[config.mk]
export PLATFORM = asap7
export DESIGN_NAME = uart_tx
export DESIGN_NICKNAME = d
export VERILOG_FILES = /design/src/rtl/uart_pkg.sv /design/src/rtl/uart_fifo.sv /design/src/rtl/uart_tx.sv
export SDC_FILE = /design/constraint.sdc
export NUM_CORES = 1
export LEC_CHECK = 0
export BUFFER_PORTS_ARGS = -buffer_cell BUFx3_ASAP7_75t_R
export CAP_MARGIN = 20
export CORE_MARGIN = 1.2
export CORE_UTILIZATION = 40
export CORNER = BC
export CTS_CLUSTER_DIAMETER = 40
export DETAILED_ROUTE_END_ITERATION = 8
export PLACE_DENSITY = 0.57
export SYNTH_ARGS = -nofsm -noshare
export SYNTH_HDL_FRONTEND = slang
export SYNTH_SLANG_ARGS = --single-unit
[constraint.sdc]
# times in ps, capacitances in fF
create_clock -name osc -period 390 [get_ports osc]
set_clock_uncertainty 15 [all_clocks]
set_input_delay 39 -clock osc [delete_from_list [all_inputs] [get_ports osc]]
set_output_delay 39 -clock osc [all_outputs]
set_load 0.5 [all_outputs]
[src/rtl/uart_pkg.sv]
// Shared UART definitions: frame FSM states, data width and baud divider helpers.
package uart_pkg;

   localparam int unsigned DATA_BITS = 8;

   typedef enum logic [1:0] {
      StIdle,
      StStart,
      StData,
      StStop
   } uart_state_e;

   // Clock cycles per serial bit; truncating division.
   function automatic int unsigned calc_div(input int unsigned clkrate,
                                            input int unsigned baudrate);
      return clkrate / baudrate;
   endfunction

   // Width of a counter that runs 0..div-1.
   function automatic int unsigned cnt_width(input int unsigned div);
      return (div > 1) ? $clog2(div) : 1;
   endfunction

endpackage

[src/rtl/uart_fifo.sv]
// Small power-of-two FIFO with a combinational head output.
module uart_fifo #(
   parameter int unsigned DEPTH = 4,
   parameter int unsigned WIDTH = 8
) (
   input  logic                   osc,
   input  logic                   rst,
   input  logic                   push,
   input  logic [WIDTH-1:0]       din,
   input  logic                   pop,
   output logic [WIDTH-1:0]       dout,
   output logic                   full,
   output logic                   empty,
   output logic [$clog2(DEPTH):0] count
);

   localparam int unsigned PW = $clog2(DEPTH);
   localparam logic [PW:0] FULL_COUNT = (PW + 1)'(DEPTH);

   if (DEPTH < 2 || (DEPTH & (DEPTH - 1)) != 0) begin : gen_depth_check
      $error("uart_fifo: DEPTH must be a power of 2 and >= 2");
   end

   logic [WIDTH-1:0] mem_q [DEPTH];
   logic [PW-1:0]    wr_ptr_q;
   logic [PW-1:0]    rd_ptr_q;
   logic [PW:0]      count_q;

   // Storage has no reset; the count alone decides which entries are live.
   always_ff @(posedge osc) begin
      if (push) mem_q[wr_ptr_q] <= din;
   end

   // Pointer and occupancy bookkeeping; pointers wrap naturally at DEPTH.
   always_ff @(posedge osc or posedge rst) begin
      if (rst) begin
         wr_ptr_q <= '0;
         rd_ptr_q <= '0;
         count_q  <= '0;
      end else begin
         if (push) wr_ptr_q <= wr_ptr_q + 1'b1;
         if (pop)  rd_ptr_q <= rd_ptr_q + 1'b1;
         case ({push, pop})
            2'b10:   count_q <= count_q + 1'b1;
            2'b01:   count_q <= count_q - 1'b1;
            default: count_q <= count_q;
         endcase
      end
   end

   assign dout  = mem_q[rd_ptr_q];
   assign full  = (count_q == FULL_COUNT);
   assign empty = (count_q == '0);
   assign count = count_q;

endmodule

[src/rtl/uart_tx.sv]
// 8N1 serial transmitter fed by a valid/ready FIFO; shifts bytes out LSB-first.
module uart_tx
   import uart_pkg::*;
#(
   parameter int unsigned CLKRATE  = 12_000_000,
   parameter int unsigned BAUDRATE = 9600,
   parameter int unsigned DEPTH    = 4
) (
   input  logic       osc,
   input  logic       rst,
   input  logic [7:0] data,
   input  logic       valid,
   output logic       ready,
   output logic       tx,
   output logic       busy
);

   localparam int unsigned DIV  = calc_div(CLKRATE, BAUDRATE);
   localparam int unsigned CW   = cnt_width(DIV);
   localparam int unsigned BW   = $clog2(DATA_BITS);
   localparam logic [CW-1:0] DIV_LAST = CW'(DIV - 1);
   localparam logic [BW-1:0] LAST_BIT = BW'(DATA_BITS - 1);

   if (DIV < 2) begin : gen_div_check
      $error("uart_tx: CLKRATE/BAUDRATE must be >= 2");
   end

   uart_state_e           state_q;
   logic [CW-1:0]         baud_q;
   logic [BW-1:0]         bit_q;
   logic [DATA_BITS-1:0]  shift_q;
   logic                  tx_q;
   logic                  busy_q;

   logic                  fifo_push;
   logic                  fifo_pop;
   logic                  fifo_full;
   logic                  fifo_empty;
   logic [7:0]            fifo_dout;
   logic [$clog2(DEPTH):0] fifo_count;
   logic                  bit_end;

   assign bit_end   = (baud_q == DIV_LAST);
   assign fifo_push = valid && !fifo_full;
   // Pop from idle, or on the last stop cycle so back-to-back frames have no gap.
   assign fifo_pop  = !fifo_empty &&
                      ((state_q == StIdle) || ((state_q == StStop) && bit_end));

   uart_fifo #(
      .DEPTH (DEPTH),
      .WIDTH (8)
   ) u_fifo (
      .osc   (osc),
      .rst   (rst),
      .push  (fifo_push),
      .din   (data),
      .pop   (fifo_pop),
      .dout  (fifo_dout),
      .full  (fifo_full),
      .empty (fifo_empty),
      .count (fifo_count)
   );

   // Frame sequencer; tx follows the state one cycle later, so every level lasts DIV cycles.
   always_ff @(posedge osc or posedge rst) begin
      if (rst) begin
         state_q <= StIdle;
         baud_q  <= '0;
         bit_q   <= '0;
         shift_q <= '0;
         tx_q    <= 1'b1;
         busy_q  <= 1'b0;
      end else begin
         busy_q <= (state_q != StIdle) || (fifo_count != '0);
         case (state_q)
            StIdle: begin
               tx_q <= 1'b1;
               if (!fifo_empty) begin
                  shift_q <= fifo_dout;
                  baud_q  <= '0;
                  state_q <= StStart;
               end
            end
            StStart: begin
               tx_q <= 1'b0;
               if (bit_end) begin
                  baud_q  <= '0;
                  bit_q   <= '0;
                  state_q <= StData;
               end else begin
                  baud_q <= baud_q + 1'b1;
               end
            end
            StData: begin
               tx_q <= shift_q[0];
               if (bit_end) begin
                  baud_q  <= '0;
                  shift_q <= shift_q >> 1;
                  if (bit_q == LAST_BIT) state_q <= StStop;
                  else                   bit_q   <= bit_q + 1'b1;
               end else begin
                  baud_q <= baud_q + 1'b1;
               end
            end
            StStop: begin
               tx_q <= 1'b1;
               if (bit_end) begin
                  baud_q <= '0;
                  if (!fifo_empty) begin
                     shift_q <= fifo_dout;
                     state_q <= StStart;
                  end else begin
                     state_q <= StIdle;
                  end
               end else begin
                  baud_q <= baud_q + 1'b1;
               end
            end
            default: state_q <= StIdle;
         endcase
      end
   end

   assign ready = !fifo_full;
   assign tx    = tx_q;
   assign busy  = busy_q;

endmodule

# [After elaboration in Yosys (flattened, before gate mapping)]
# Memories as Yosys holds them, arrays and structs flattened.
# Cells that the tools add are included.
[classes] eq_ne=14 n_reduce_logical=19 mux=22 addsub=6
[op_table] operator="2-to-1 mux 8 bit" count=3
[op_table] operator="one-hot mux 8 bit (3 select lines)" count=1
[op_table] operator="2-to-1 mux 11 bit" count=2
[op_table] operator="one-hot mux 11 bit (2 select lines)" count=1
[op_table] operator="!= test 2 bit, second input constant" count=6
[op_table] operator="one-hot mux 3 bit (2 select lines)" count=2
[op_table] operator="adder 11 x 1 -> 11 bit, second input constant" count=1
[op_table] operator="== test 11 bit, second input constant" count=1
[op_table] operator="2-to-1 mux 2 bit" count=5
[op_table] operator="2-to-1 mux 3 bit" count=3
[op_table] operator="one-hot mux 2 bit (4 select lines)" count=1
[op_table] operator="adder 3 x 1 -> 3 bit, second input constant" count=2
[op_table] operator="== test 2 bit, second input constant" count=3
[op_table] operator="== test 3 bit, second input constant" count=2
[op_table] operator="nonzero test 2 bit" count=3
[op_table] operator="nonzero test 3 bit" count=2
[op_table] operator="AND reduction 5 bit" count=1
[op_table] operator="adder 2 x 1 -> 2 bit, second input constant" count=2
[op_table] operator="== test 2 x 1 -> 1 bit, second input constant" count=2
[op_table] operator="AND reduction 4 bit" count=1
[op_table] operator="logical AND 1 bit" count=3
[op_table] operator="logical NOT 3 bit" count=1
[op_table] operator="2-to-1 mux 1 bit" count=3
[op_table] operator="one-hot mux 1 bit (3 select lines)" count=1
[op_table] operator="other kinds (7)" count=9
[word_totals] ram_bits=32 inputBits=11 register_bits=33 n_memories=1
[mem_list] memory="u_fifo.mem_q" depth=4 width=8 rd=1 rd_clocked_by_memory_dff=0 wr=1 line_no="uart_fifo.sv:24" text="logic [WIDTH-1:0] mem_q [DEPTH];"

# [Depth between registers and ports, before layout]
# Gate-level depths: netlist (run 1).
[depth] word_depth=6 depth_mapped=9

# [Cells and area by module]
# From an unflattened synthesis (run 1), not the netlist that was laid out.
[hier_totals] cells_unflattened=367 area_unflattened_um2=50.534
[modules_own_cells] mod="uart_fifo" area_each_um2=27.221 instances=1 cells_each=198
[modules_own_cells] mod="uart_tx" area_each_um2=23.313 instances=1 cells_each=169

# [Worst setup path before layout (run 1)]
# Ideal clock, no wire load.
[synth_timing] kind="register -> register" startpoint="register baud_q[1]" endpoint="register baud_q[9]" setup_slack_ps=156.4 arrival_time_ps=204.0 t_required_ps=360.3 path_stages_with_launch=8 setup_ps=14.7 cell_sequence="DFFASRHQNx1 > BUFx6f > OR3x1 > OR2x2 > OR3x1 > OR5x1 > XOR2x2 > AND2x2"
[synth_between] elab_chain_cells=3 elab_cells_between_ends=4 classes_between="1 x add/sub; 1 x eq/ne; 2 x mux"
[synth_lines] element="start, declared" line_no="uart_tx.sv:29" text="logic [CW-1:0] baud_q;"
[synth_lines] element="start signal, assigned" line_no="uart_tx.sv:91" text="baud_q <= baud_q + 1'b1;"
[synth_lines] element="start signal, assigned" line_no="uart_tx.sv:102" text="baud_q <= baud_q + 1'b1;"
[synth_lines] element="start signal, assigned" line_no="uart_tx.sv:116" text="baud_q <= baud_q + 1'b1;"
[synth_lines] element="adder 11 x 1 -> 11 bit or == test 11 bit (tied branches)"
[synth_lines] element="2-to-1 mux 11 bit *" line_no="uart_tx.sv:86, uart_tx.sv:96, uart_tx.sv:107"
[synth_lines] element="one-hot mux 11 bit (2 select lines) *" line_no="uart_tx.sv:75" text="case (state_q)"
# Mark *: on every way between the ends. The rest lies on a longest branch, timed or not.
# A chain may end at the register's enable or synchronous reset.

# [Worst setup path after layout (run 1)]
[layout_timing] startpoint="register state_q[1]" endpoint="register baud_q[9]"
[layout_between] elab_chain_cells=3 elab_cells_between_ends=7 classes_between="4 x eq/ne; 1 x mux; 2 x reduce/logical"
[layout_lines] element="start, declared" line_no="uart_tx.sv:28" text="uart_state_e state_q;"
[layout_lines] element="start signal, assigned" line_no="uart_tx.sv:67" text="state_q <= StIdle;"
[layout_lines] element="start signal, assigned" line_no="uart_tx.sv:81" text="state_q <= StStart;"
[layout_lines] element="start signal, assigned" line_no="uart_tx.sv:89" text="state_q <= StData;"
[layout_lines] element="== test 2 bit or == test 2 x 1 -> 1 bit (tied branches)" line_no="uart_tx.sv:75"
[layout_lines] element="OR reduction 3 bit (no source line)"
[layout_lines] element="one-hot mux 11 bit (2 select lines)" line_no="uart_tx.sv:75"
# Several ways; a longest one is shown, not always the timed one.

==> results of run 1 <==
## logic make-up (layout without fill, tap and decap cells)
kind of cell	Yosys count	in the layout	synth area share, %
AOI/OAI and AO/OA	102	102	22.7
DFF	65	65	45.8
xor gates and xnor gates	11	11	3.70
and+or+nand+nor	107	107	20.5
other	1	33	0.0917
buffers and inverters	60	79	7.24
## what timing repair did
item                                   4_1_cts  5_1_grt
hold buffers                                 8        0
endpoints found under the hold margin       32        0
resized for setup                            0        0
## final timing paths
path	start	to	slack [ps]	depth (start not counted)
max reg2reg	state_q[1]	baud_q[9]	123	6
min	data[1]	u_fifo.mem_q[1][1]	4	3
max in group asynchronous	rst	tx	264	2
min in group asynchronous	rst	baud_q[7]	28	2
max	state_q[1]	baud_q[9]	123	6
min reg2reg	baud_q[10]	baud_q[10]	24	1
## report_power, final
group / switching, mW / total (mW) / internal, mW
clock: 0.0922 / 0.182 / 0.0902
combinational: 0.115 / 0.287 / 0.172
sequential: 0.0662 / 0.418 / 0.352
## per-layer routing
layer,vias up,wire [µm],GRT usage [%]
M5,0,18,2.10
M6,0,0,0
M2,1613,337,13.1
M1,1217,-,-
M7,-,0,0
M4,17,45,1.33
M3,118,364,10.8
## cells in the final DEF (no fill, tap or decap)
master,synthesis,final
TIEHIx1,1,33
INVx3,0,3
AND3x1,8,8
BUFx4f,0,1
OAI21x1,8,8
INVx1,41,41
DFFASRHQNx1,33,33
BUFx3,9,15
AND5x1,2,2
AND2x2,20,20
BUFx2,8,9
OA211x2,17,17
NAND2x1,23,23
AOI21x1,4,4
OR2x2,4,4
XOR2x2,6,6
AND4x1,3,3
XNOR2x2,5,5
NOR3x1,2,2
NOR2x1,28,28
AO21x1,48,48
DFFHQNx1,32,32
AO32x1,1,1
OAI22x1,3,3
BUFx4,0,9
OR5x1,2,2
AOI211x1,7,7
OA21x2,13,13
BUFx12,0,1
AND2x4,1,1
OR3x1,10,10
OR4x1,4,4
AO22x1,1,1
## state kept, by name (all words and copies together) (netlist names), 2 cells and up
| register | count |
|---|---|
| bit_q | 3 |
| u_fifo.wr_ptr_q | 2 |
| u_fifo.rd_ptr_q | 2 |
| shift_q | 8 |
| u_fifo.count | 3 |
| state_q | 2 |
| baud_q | 11 |
| u_fifo.mem_q | 32 |
## critical path: stages, from the launching register on
cell	delay [ps]
DFFASRHQNx1	73
AND2x4	32
AND2x2	24
OR3x1	32
OR5x1	36
XOR2x2	25
AND2x2	14
## cell type report
type | count | area (µm²) | share of cell area (%)
clock buffer | 13 | 1.43 | 2.69
clock inverter | 3 | 0.219 | 0.411
inverter | 41 | 1.79 | 3.37
multi-input combinational | 220 | 22.4 | 42.1
sequential | 65 | 21.8 | 41.1
tap | 78 | 2.27 | 4.28
tie | 33 | 1.44 | 2.71
timing repair buffer | 22 | 1.81 | 3.40
==> flow_metrics.env, run 1 <==
export IMPL_cellPowerDensity_nw_per_um2=16700
export IMPL_synthTopCellsByArea="DFFASRHQNx1 26%, DFFHQNx1 20%, AO21x1 8.8%, NOR2x1 5.1%, NAND2x1 4.2%"
export IMPL_grt_max_degree=34
export IMPL_synth_cell_types=30
export IMPL_setup_tns_ps=0
export IMPL_min_period_ps=267
export IMPL_syn_inst=346
export IMPL_hold_slack_ps=3.52
export IMPL_start_util_pct=41.7
export IMPL_vias=2965
export IMPL_synth_top_cell_by_area="DFFASRHQNx1"
export IMPL_wl_per_cell_um=1.61
export IMPL_final_hold_viol_count=0
export IMPL_synth_area_um2=47.7
export IMPL_cp_start_kind="flop"
export IMPL_drive_above_1_share_pct=26.2
export IMPL_ys_flop_type="DFFASRHQNx1"
export IMPL_die_h_um=13.3
export IMPL_cts_made_buffers=9
export IMPL_fin_util_pct=46.5
export IMPL_portBuffers=13
export IMPL_arrival_ps=285
export IMPL_fin_nets=403
export IMPL_rows=39
export IMPL_leakagePower_nw=28.7
export IMPL_min_path_type="in2reg"
export IMPL_cts_max_path_buffers=2
export IMPL_dp_hpwl_um=507
export IMPL_worst_pin_slew_ps=204
export IMPL_critical_path_required_ps=407
export IMPL_fin_crit_sh_pct=68.6
export IMPL_dieArea_um2=177
export IMPL_status="finished, final reports clean"
export IMPL_grt_overflow_total=0
export IMPL_clk_pin_slew_worst_paths_ps=16
export IMPL_synthTopCellsByCount="48 x AO21x1, 41 x INVx1, 33 x DFFASRHQNx1"
export IMPL_viasPerCell=6.24
export IMPL_setup_violations=0
export IMPL_ys_ff_latch=65
export IMPL_fin_area_um2=53.2
export IMPL_rsz0062_at_grt="false"
export IMPL_end_kind="flop"
export IMPL_clock_latency_ps=46
export IMPL_die_width_um=13.3
export IMPL_drtAntennaViolNets=0
export IMPL_postSynth_asyncResetShare_pct=50.8
export IMPL_drtIter0Drc=67
export IMPL_grt_usage_pct=5.58
export IMPL_cts_root_buf="BUFx4"
export IMPL_synthMostInstantiatedCell="AO21x1"
export IMPL_ios=14
export IMPL_fill_cells=599
export IMPL_avgSynthCellArea_um2=0.138
export IMPL_fmax_ghz=3.74
export IMPL_drc=0
export IMPL_antennaDiodeCount=0
export IMPL_clock_sinks=65
export IMPL_path_class="reg2reg"
export IMPL_htreeDepth=3
export IMPL_yosysWarningCount=1
export IMPL_grt_pass1_vias=2773
export IMPL_setup_slack_ps=123
export IMPL_total_power_uw=887
export IMPL_area_delta_synth_final_pct=11.5
export IMPL_vdd_drop_max_mv=4.32
export IMPL_slew_viol_final=0
export IMPL_place_ws_ps=128
export IMPL_grt_pass1_wl_mm=1.31
export IMPL_gp_congestion=0.523
export IMPL_design_core_area_um2=114
export IMPL_first_pass_iters=3
export IMPL_synth_top_cell_area_share_pct=26.2
export IMPL_cap_violations=0
export IMPL_final_cells=475
export IMPL_place_inst=451
export IMPL_ys_seq_area_share_pct=45.8
export IMPL_drt_total_wl_um=766
export IMPL_max_slew_margin_pct=36.3
export IMPL_dpl_cell_area_um2=50.9
export IMPL_cts_tree="done"
export IMPL_cp_max_fo=11
export IMPL_cts_setup_buffers=0
(Power assumes the default switching activity.)
==> run 2: changes to the inputs <==
--- a/config.mk
+++ b/config.mk
@@ -5,6 +5,7 @@
 export SDC_FILE = /design/constraint.sdc
 export NUM_CORES = 1
 export LEC_CHECK = 0
+export ABC_AREA = 1
 export BUFFER_PORTS_ARGS = -buffer_cell BUFx3_ASAP7_75t_R
 export CAP_MARGIN = 20
 export CORE_MARGIN = 1.2
==> constraint.sdc (replaced) <==
# times in ps, capacitances in fF
create_clock -name osc -period 270 [get_ports osc]
set_clock_uncertainty 15 [all_clocks]
set_input_delay 27 -clock osc [delete_from_list [all_inputs] [get_ports osc]]
set_output_delay 27 -clock osc [all_outputs]
set_load 0.5 [all_outputs]
==> run 2 against run 1 <==
Effect of this change: hold slack better by 3.4 ps; global-route usage up 0.10 points; worst setup slack worse by 78 ps; critical endpoint is now u_fifo.count[0]; register-to-register slack worse by 78 ps; largest cell class unchanged; die area up 6.0%; clock power up 69%.
==> flow_metrics.env, run 2 <==
export IMPL_rows=41
export IMPL_synth_area_um2=51.2
export IMPL_clock_sinks=65
export IMPL_synthTopCellsByCount="84 x AO21x1, 73 x NOR2x1, 66 x INVx1"
export IMPL_portBuffers=13
export IMPL_path_class="reg2reg"
export IMPL_drtIter0Drc=44
export IMPL_start_util_pct=41.2
export IMPL_grt_pass1_vias=3074
export IMPL_fin_nets=477
export IMPL_yosysWarningCount=1
export IMPL_grt_max_degree=18
export IMPL_setup_violations=0
export IMPL_design_core_area_um2=124
export IMPL_wl_per_cell_um=1.49
export IMPL_cts_root_buf="BUFx4"
export IMPL_synth_top_cell_area_share_pct=24.4
export IMPL_cap_violations=0
export IMPL_ys_seq_area_share_pct=42.7
export IMPL_ys_ff_latch=65
export IMPL_die_h_um=13.7
export IMPL_top_regs="u_fifo.mem_q x32, baud_q x11, shift_q x8"
export IMPL_viasPerCell=5.79
export IMPL_grt_pass1_wl_mm=1.39
export IMPL_fin_util_pct=46.8
export IMPL_synth_comb_area_leader="simple AND/OR/NAND/NOR gates"
export IMPL_status="finished, final reports clean"
export IMPL_dieArea_um2=188
export IMPL_dp_hpwl_um=608
export IMPL_final_cell_mix="84 x AO21x1, 73 x NOR2x1, 66 x INVx1"
export IMPL_hold_slack_ps=6.94
export IMPL_cts_resized=0
export IMPL_drtAntennaViolNets=0
export IMPL_final_common_cell="AO21x1"
export IMPL_regMostFlops="u_fifo.mem_q"
export IMPL_area_delta_synth_final_pct=13.7
export IMPL_die_width_um=13.7
export IMPL_max_slew_margin_pct=69.2
export IMPL_synthTopCellsByArea="DFFASRHQNx1 24%, DFFHQNx1 18%, AO21x1 14%, NOR2x1 12%, INVx1 5.6%"
export IMPL_cp_start_kind="flop"
export IMPL_end_kind="flop"
export IMPL_drt_total_wl_um=824
export IMPL_cts_max_path_buffers=2
export IMPL_drive_above_1_share_pct=19.3
export IMPL_leakagePower_nw=30.9
export IMPL_slew_viol_final=0
export IMPL_clock_latency_ps=47
export IMPL_place_inst=526
export IMPL_yosys_area_share_simple_pct=25.9
export IMPL_avgSynthCellArea_um2=0.126
export IMPL_fmax_ghz=4.44
export IMPL_antennaDiodeCount=0
export IMPL_grt_usage_pct=5.68
export IMPL_worst_pin_slew_ps=98.4
export IMPL_gp_congestion=0.525
export IMPL_vdd_drop_max_mv=6.14
export IMPL_synth_top_cell_by_area="DFFASRHQNx1"
export IMPL_largest_register_ffs=32
export IMPL_min_period_ps=225
export IMPL_synthMostInstantiatedCell="AO21x1"
export IMPL_syn_inst=405
export IMPL_drc=0
export IMPL_setup_tns_ps=0
export IMPL_rsz0062_at_grt="false"
export IMPL_synth_fa_ha_area_share_pct=0
export IMPL_htreeDepth=3
export IMPL_first_pass_iters=4
export IMPL_ios=14
export IMPL_critical_path_required_ps=289
export IMPL_postSynth_asyncResetShare_pct=50.8
export IMPL_fin_crit_sh_pct=83.5
export IMPL_ys_flop_type="DFFASRHQNx1"
export IMPL_cts_tree="done"
export IMPL_cellPowerDensity_nw_per_um2=21600
export IMPL_synth_compound_area_share_pct=20.9
export IMPL_final_hold_viol_count=0
export IMPL_synth_xor_area_share_pct=1.88
export IMPL_cp_max_fo=6
export IMPL_final_cells=553
export IMPL_grt_overflow_total=0
export IMPL_clk_pin_slew_worst_paths_ps=17
export IMPL_cts_made_buffers=9
export IMPL_arrival_ps=245
export IMPL_vias=3200
export IMPL_min_path_type="in2reg"
export IMPL_synth_cell_types=30
==> run 2: critical path, stage by stage, from the launching register on <==
cell	delay (ps)
DFFASRHQNx1	55
INVx2	19
NOR2x1	18
NOR2x1	22
NAND2x2	17
INVx2	11
NAND3x1	20
NAND2x1	12
XNOR2x2	22
==> run 2: layer usage <==
metal | up-vias | global-route usage, % | wire length, µm
M7 | - | 0 | 0
M6 | 0 | 0 | 0
M5 | 0 | 2.44 | 26
M4 | 21 | 1.43 | 31
M3 | 66 | 11.5 | 416
M2 | 1746 | 12.4 | 349
M1 | 1367 | - | -
==> run 2: path summary, 6_finish.rpt <==
path	startpoint	endpoint	slack, ps	cells after the start
max	state_q[1]	u_fifo.count[0]	45	8
min	valid	u_fifo.wr_ptr_q[0]	7	4
max reg2reg	state_q[1]	u_fifo.count[0]	45	8
min reg2reg	shift_q[7]	shift_q[7]	24	1
max in group asynchronous	rst	baud_q[3]	175	5
min in group asynchronous	rst	u_fifo.wr_ptr_q[1]	7	4
==> run 2: cell type report <==
class	count	area, µm²
timing repair buffer	29	2.38
tie	33	1.44
sequential	65	21.8
fill	711	66.1
clock buffer	12	1.71
clock inverter	4	0.277
tap	82	2.39
multi-input combinational	255	24.9
inverter	73	3.30
==> run 2: metrics by stage <==
| stage | cell area, µm² | worst slack, ps | power, mW |
|---|---|---|---|
| 3_5_place_dp | 55.4 | 49.5 | 0.957 |
| 6_report | 58.2 | 44.5 | 1.26 |
| 3_3_place_gp | 55.4 | 51.0 | 0.954 |
| 2_1_floorplan | 52.6 | 57.7 | 0.927 |
| 4_1_cts | 58.2 | 44.5 | 1.27 |
| 5_1_grt | 58.2 | 36.1 | 1.30 |
==> run 2: kinds of logic after synthesis <==
kind of cell              after synthesis
and+or+nand+nor                       136
AOI/OAI and AO/OA                     113
buffers and inverters                  84
DFF                                    65
xor gates and xnor gates                6
other                                   1
==> run 2: power by group <==
group	internal, mW	switching [mW]
logic	0.201	0.217
registers	0.483	0.0477
clock network	0.169	0.139
==> run 2: what timing repair did <==
action,4_1_cts,5_1_grt
hold buffers,11,0
setup buffers,0,0
hold endpoints to repair,40,0
==> run 3: changes to the inputs <==
--- a/config.mk
+++ b/config.mk
@@ -5,7 +5,7 @@
 export SDC_FILE = /design/constraint.sdc
 export NUM_CORES = 1
 export LEC_CHECK = 0
-export ABC_AREA = 1
+export ABC_AREA = 0
 export BUFFER_PORTS_ARGS = -buffer_cell BUFx3_ASAP7_75t_R
 export CAP_MARGIN = 20
 export CORE_MARGIN = 1.2
@@ -13,7 +13,7 @@
 export CORNER = BC
 export CTS_CLUSTER_DIAMETER = 40
 export DETAILED_ROUTE_END_ITERATION = 8
-export PLACE_DENSITY = 0.57
+export PLACE_DENSITY = 0.59
 export SYNTH_ARGS = -nofsm -noshare
 export SYNTH_HDL_FRONTEND = slang
 export SYNTH_SLANG_ARGS = --single-unit
==> constraint.sdc (replaced) <==
# times in ps, capacitances in fF
create_clock -name osc -period 190 [get_ports osc]
set_clock_uncertainty 15 [all_clocks]
set_input_delay 19 -clock osc [delete_from_list [all_inputs] [get_ports osc]]
set_output_delay 19 -clock osc [all_outputs]
set_load 0.5 [all_outputs]
==> run 3 against run 2 <==
Effect of this change: global-route usage grew 0.46 points; die area down 5.7%; via count up 7.7%; the run now ends with negative setup slack unresolved; register-to-register slack got worse by 72 ps; worst setup slack lost 72 ps; first-iteration DRC count decreased by 34%; combinational power rose by 100%; wire length grew 10%; clock power rose by 55%; hold slack lost 2.2 ps; highest routed layer is now M6; largest power group unchanged; clock-buffer cell count stayed put; critical path depth down 2.
==> flow_metrics.env, run 3 (synthesized netlist as in run 1, its figures left out) <==
export IMPL_status="finished with violations"
export IMPL_failed_checks="negative setup slack"
export IMPL_arrival_ps=236
export IMPL_slew_viol_final=0
export IMPL_rsz0062_at_grt="true"
export IMPL_setup_slack_ps=-27.8
export IMPL_gp_congestion=0.553
export IMPL_fin_crit_sh_pct=115
export IMPL_drive_above_1_share_pct=48.1
export IMPL_htreeDepth=3
export IMPL_fin_util_pct=57.0
export IMPL_cp_max_fo=5
export IMPL_end_kind="flop"
export IMPL_leakagePower_nw=43.7
export IMPL_largest_register_ffs=32
export IMPL_min_period_ps=218
export IMPL_first_pass_iters=4
export IMPL_fin_area_um2=65.2
export IMPL_clock_latency_ps=46
export IMPL_min_path_type="in2async"
export IMPL_die_h_um=13.3
export IMPL_top_regs="u_fifo.mem_q x32, baud_q x11, shift_q x8"
export IMPL_cp_start_kind="flop"
export IMPL_clk_pin_slew_worst_paths_ps=18
export IMPL_antennaDiodeCount=0
export IMPL_place_inst=498
export IMPL_switching_power_uw=703
export IMPL_final_hold_viol_count=0
export IMPL_rows=39
export IMPL_fin_nets=490
export IMPL_grt_usage_pct=6.14
export IMPL_fill_cells=591
export IMPL_drtIter0Drc=29
export IMPL_max_slew_margin_pct=76.0
export IMPL_final_common_cell="BUFx3"
export IMPL_dpl_cell_area_um2=55.8
export IMPL_viasPerCell=6.13
export IMPL_clock_sinks=65
export IMPL_portBuffers=13
export IMPL_switching_share_pct=32.0
export IMPL_drtAntennaViolNets=0
export IMPL_worst_pin_slew_ps=76.7
export IMPL_combPwrFrac_pct=38.0
export IMPL_critical_path_required_ps=208
export IMPL_area_delta_synth_final_pct=36.6
export IMPL_grt_overflow_total=0
export IMPL_cts_root_buf="BUFx4"
export IMPL_vias=3445
export IMPL_setup_violations=48
export IMPL_cts_tree="done"
export IMPL_design_core_area_um2=114
export IMPL_p_seq_share_pct=40.2
export IMPL_grt_max_degree=34
export IMPL_cts_made_buffers=9
export IMPL_drc=0
export IMPL_dp_hpwl_um=567
export IMPL_die_width_um=13.3
export IMPL_dieArea_um2=177
export IMPL_regMostFlops="u_fifo.mem_q"
export IMPL_final_cells=562
export IMPL_cellPowerDensity_nw_per_um2=33700
export IMPL_drt_total_wl_um=906
export IMPL_wl_per_cell_um=1.61
export IMPL_path_class="reg2reg"
export IMPL_final_cell_mix="66 x BUFx3, 47 x AO21x1, 38 x INVx1"
export IMPL_fmax_ghz=4.59
export IMPL_ios=14
export IMPL_start_util_pct=41.7
export IMPL_grt_pass1_wl_mm=1.45
export IMPL_vdd_drop_max_mv=8.43
export IMPL_p_int_mw=1.49
export IMPL_clockPowerShare_pct=21.7
export IMPL_grt_pass1_vias=3248
export IMPL_cts_max_path_buffers=2
export IMPL_cap_violations=0
[run 3: metal layers]
| metal | GRT usage, % | part of all wire [%] | wire, µm | vias to the layer above |
|---|---|---|---|---|
| M2 | 13.7 | 38 | 348 | 1920 |
| M3 | 12.8 | 54 | 489 | 117 |
| M1 | - | - | - | 1392 |
| M6 | 0 | 0.22 | 2 | 0 |
| M4 | 1.33 | 5.5 | 50 | 13 |
| M7 | 0 | 0 | 0 | - |
| M5 | 2.05 | 1.8 | 16 | 3 |
[run 3: power by group through the flow]
stage	Combinational, mW	Sequential [mW]	Clock (mW)
2_1_floorplan	0.621	0.844	0
3_3_place_gp	0.659	0.849	0
3_5_place_dp	0.664	0.850	0
4_1_cts	0.719	0.839	0.480
5_1_grt	0.876	0.894	0.496
6_report	0.835	0.884	0.477
[run 3: worst paths after layout]
kind | startpoint | end | slack (ps) | cells past startpoint
setup / recovery | baud_q[0] | baud_q[9] | -28 | 6
hold / removal | rst | baud_q[7] | 5 | 5
setup reg to reg | baud_q[0] | baud_q[9] | -28 | 6
hold reg to reg | shift_q[0] | tx | 25 | 1
max in group asynchronous | rst | tx | 116 | 5
min in group osc | data[7] | u_fifo.mem_q[1][7] | 8 | 5
[run 3: cell type report]
cell class	instances	area [µm²]	area share, %
clock inverters	4	0.350	0.537
clock buffers	12	1.82	2.80
multi-input cells	221	25.5	39.1
inverters	41	1.88	2.89
tie cells	33	1.44	2.22
repair buffers	108	10.1	15.4
flip-flops and latches	65	21.8	33.5
well taps	78	2.27	3.49
[run 3: critical path, cell delays in order (launching register included)]
cell	delay (ps)
DFFASRHQNx1	48
OR3x1	26
OR2x2	22
OR3x1	26
OR5x1	29
XOR2x2	25
AND2x2	14
[run 3: metrics by stage]
step / power (mW) / hold slack (ps) / worst slack [ps] / TNS [ps]
4_1_cts: 2.04 / 5.74 / -27.5 / -322
3_5_place_dp: 1.51 / 21.5 / -23.2 / -604
5_1_grt: 2.27 / 5.64 / -30.6 / -707
3_3_place_gp: 1.51 / 21.4 / -22.0 / -520
6_report: 2.20 / 4.74 / -27.8 / -454
2_1_floorplan: 1.46 / 7.58 / -37.0 / -486
[run 3: what timing repair did]
action	in CTS	in global routing
pin swaps	24	19
cloned	2	3
gates resized for setup	22	40
setup endpoints to repair	50	56
endpoints found under the hold margin	66	0
hold buffers	27	0
setup buffers	10	10
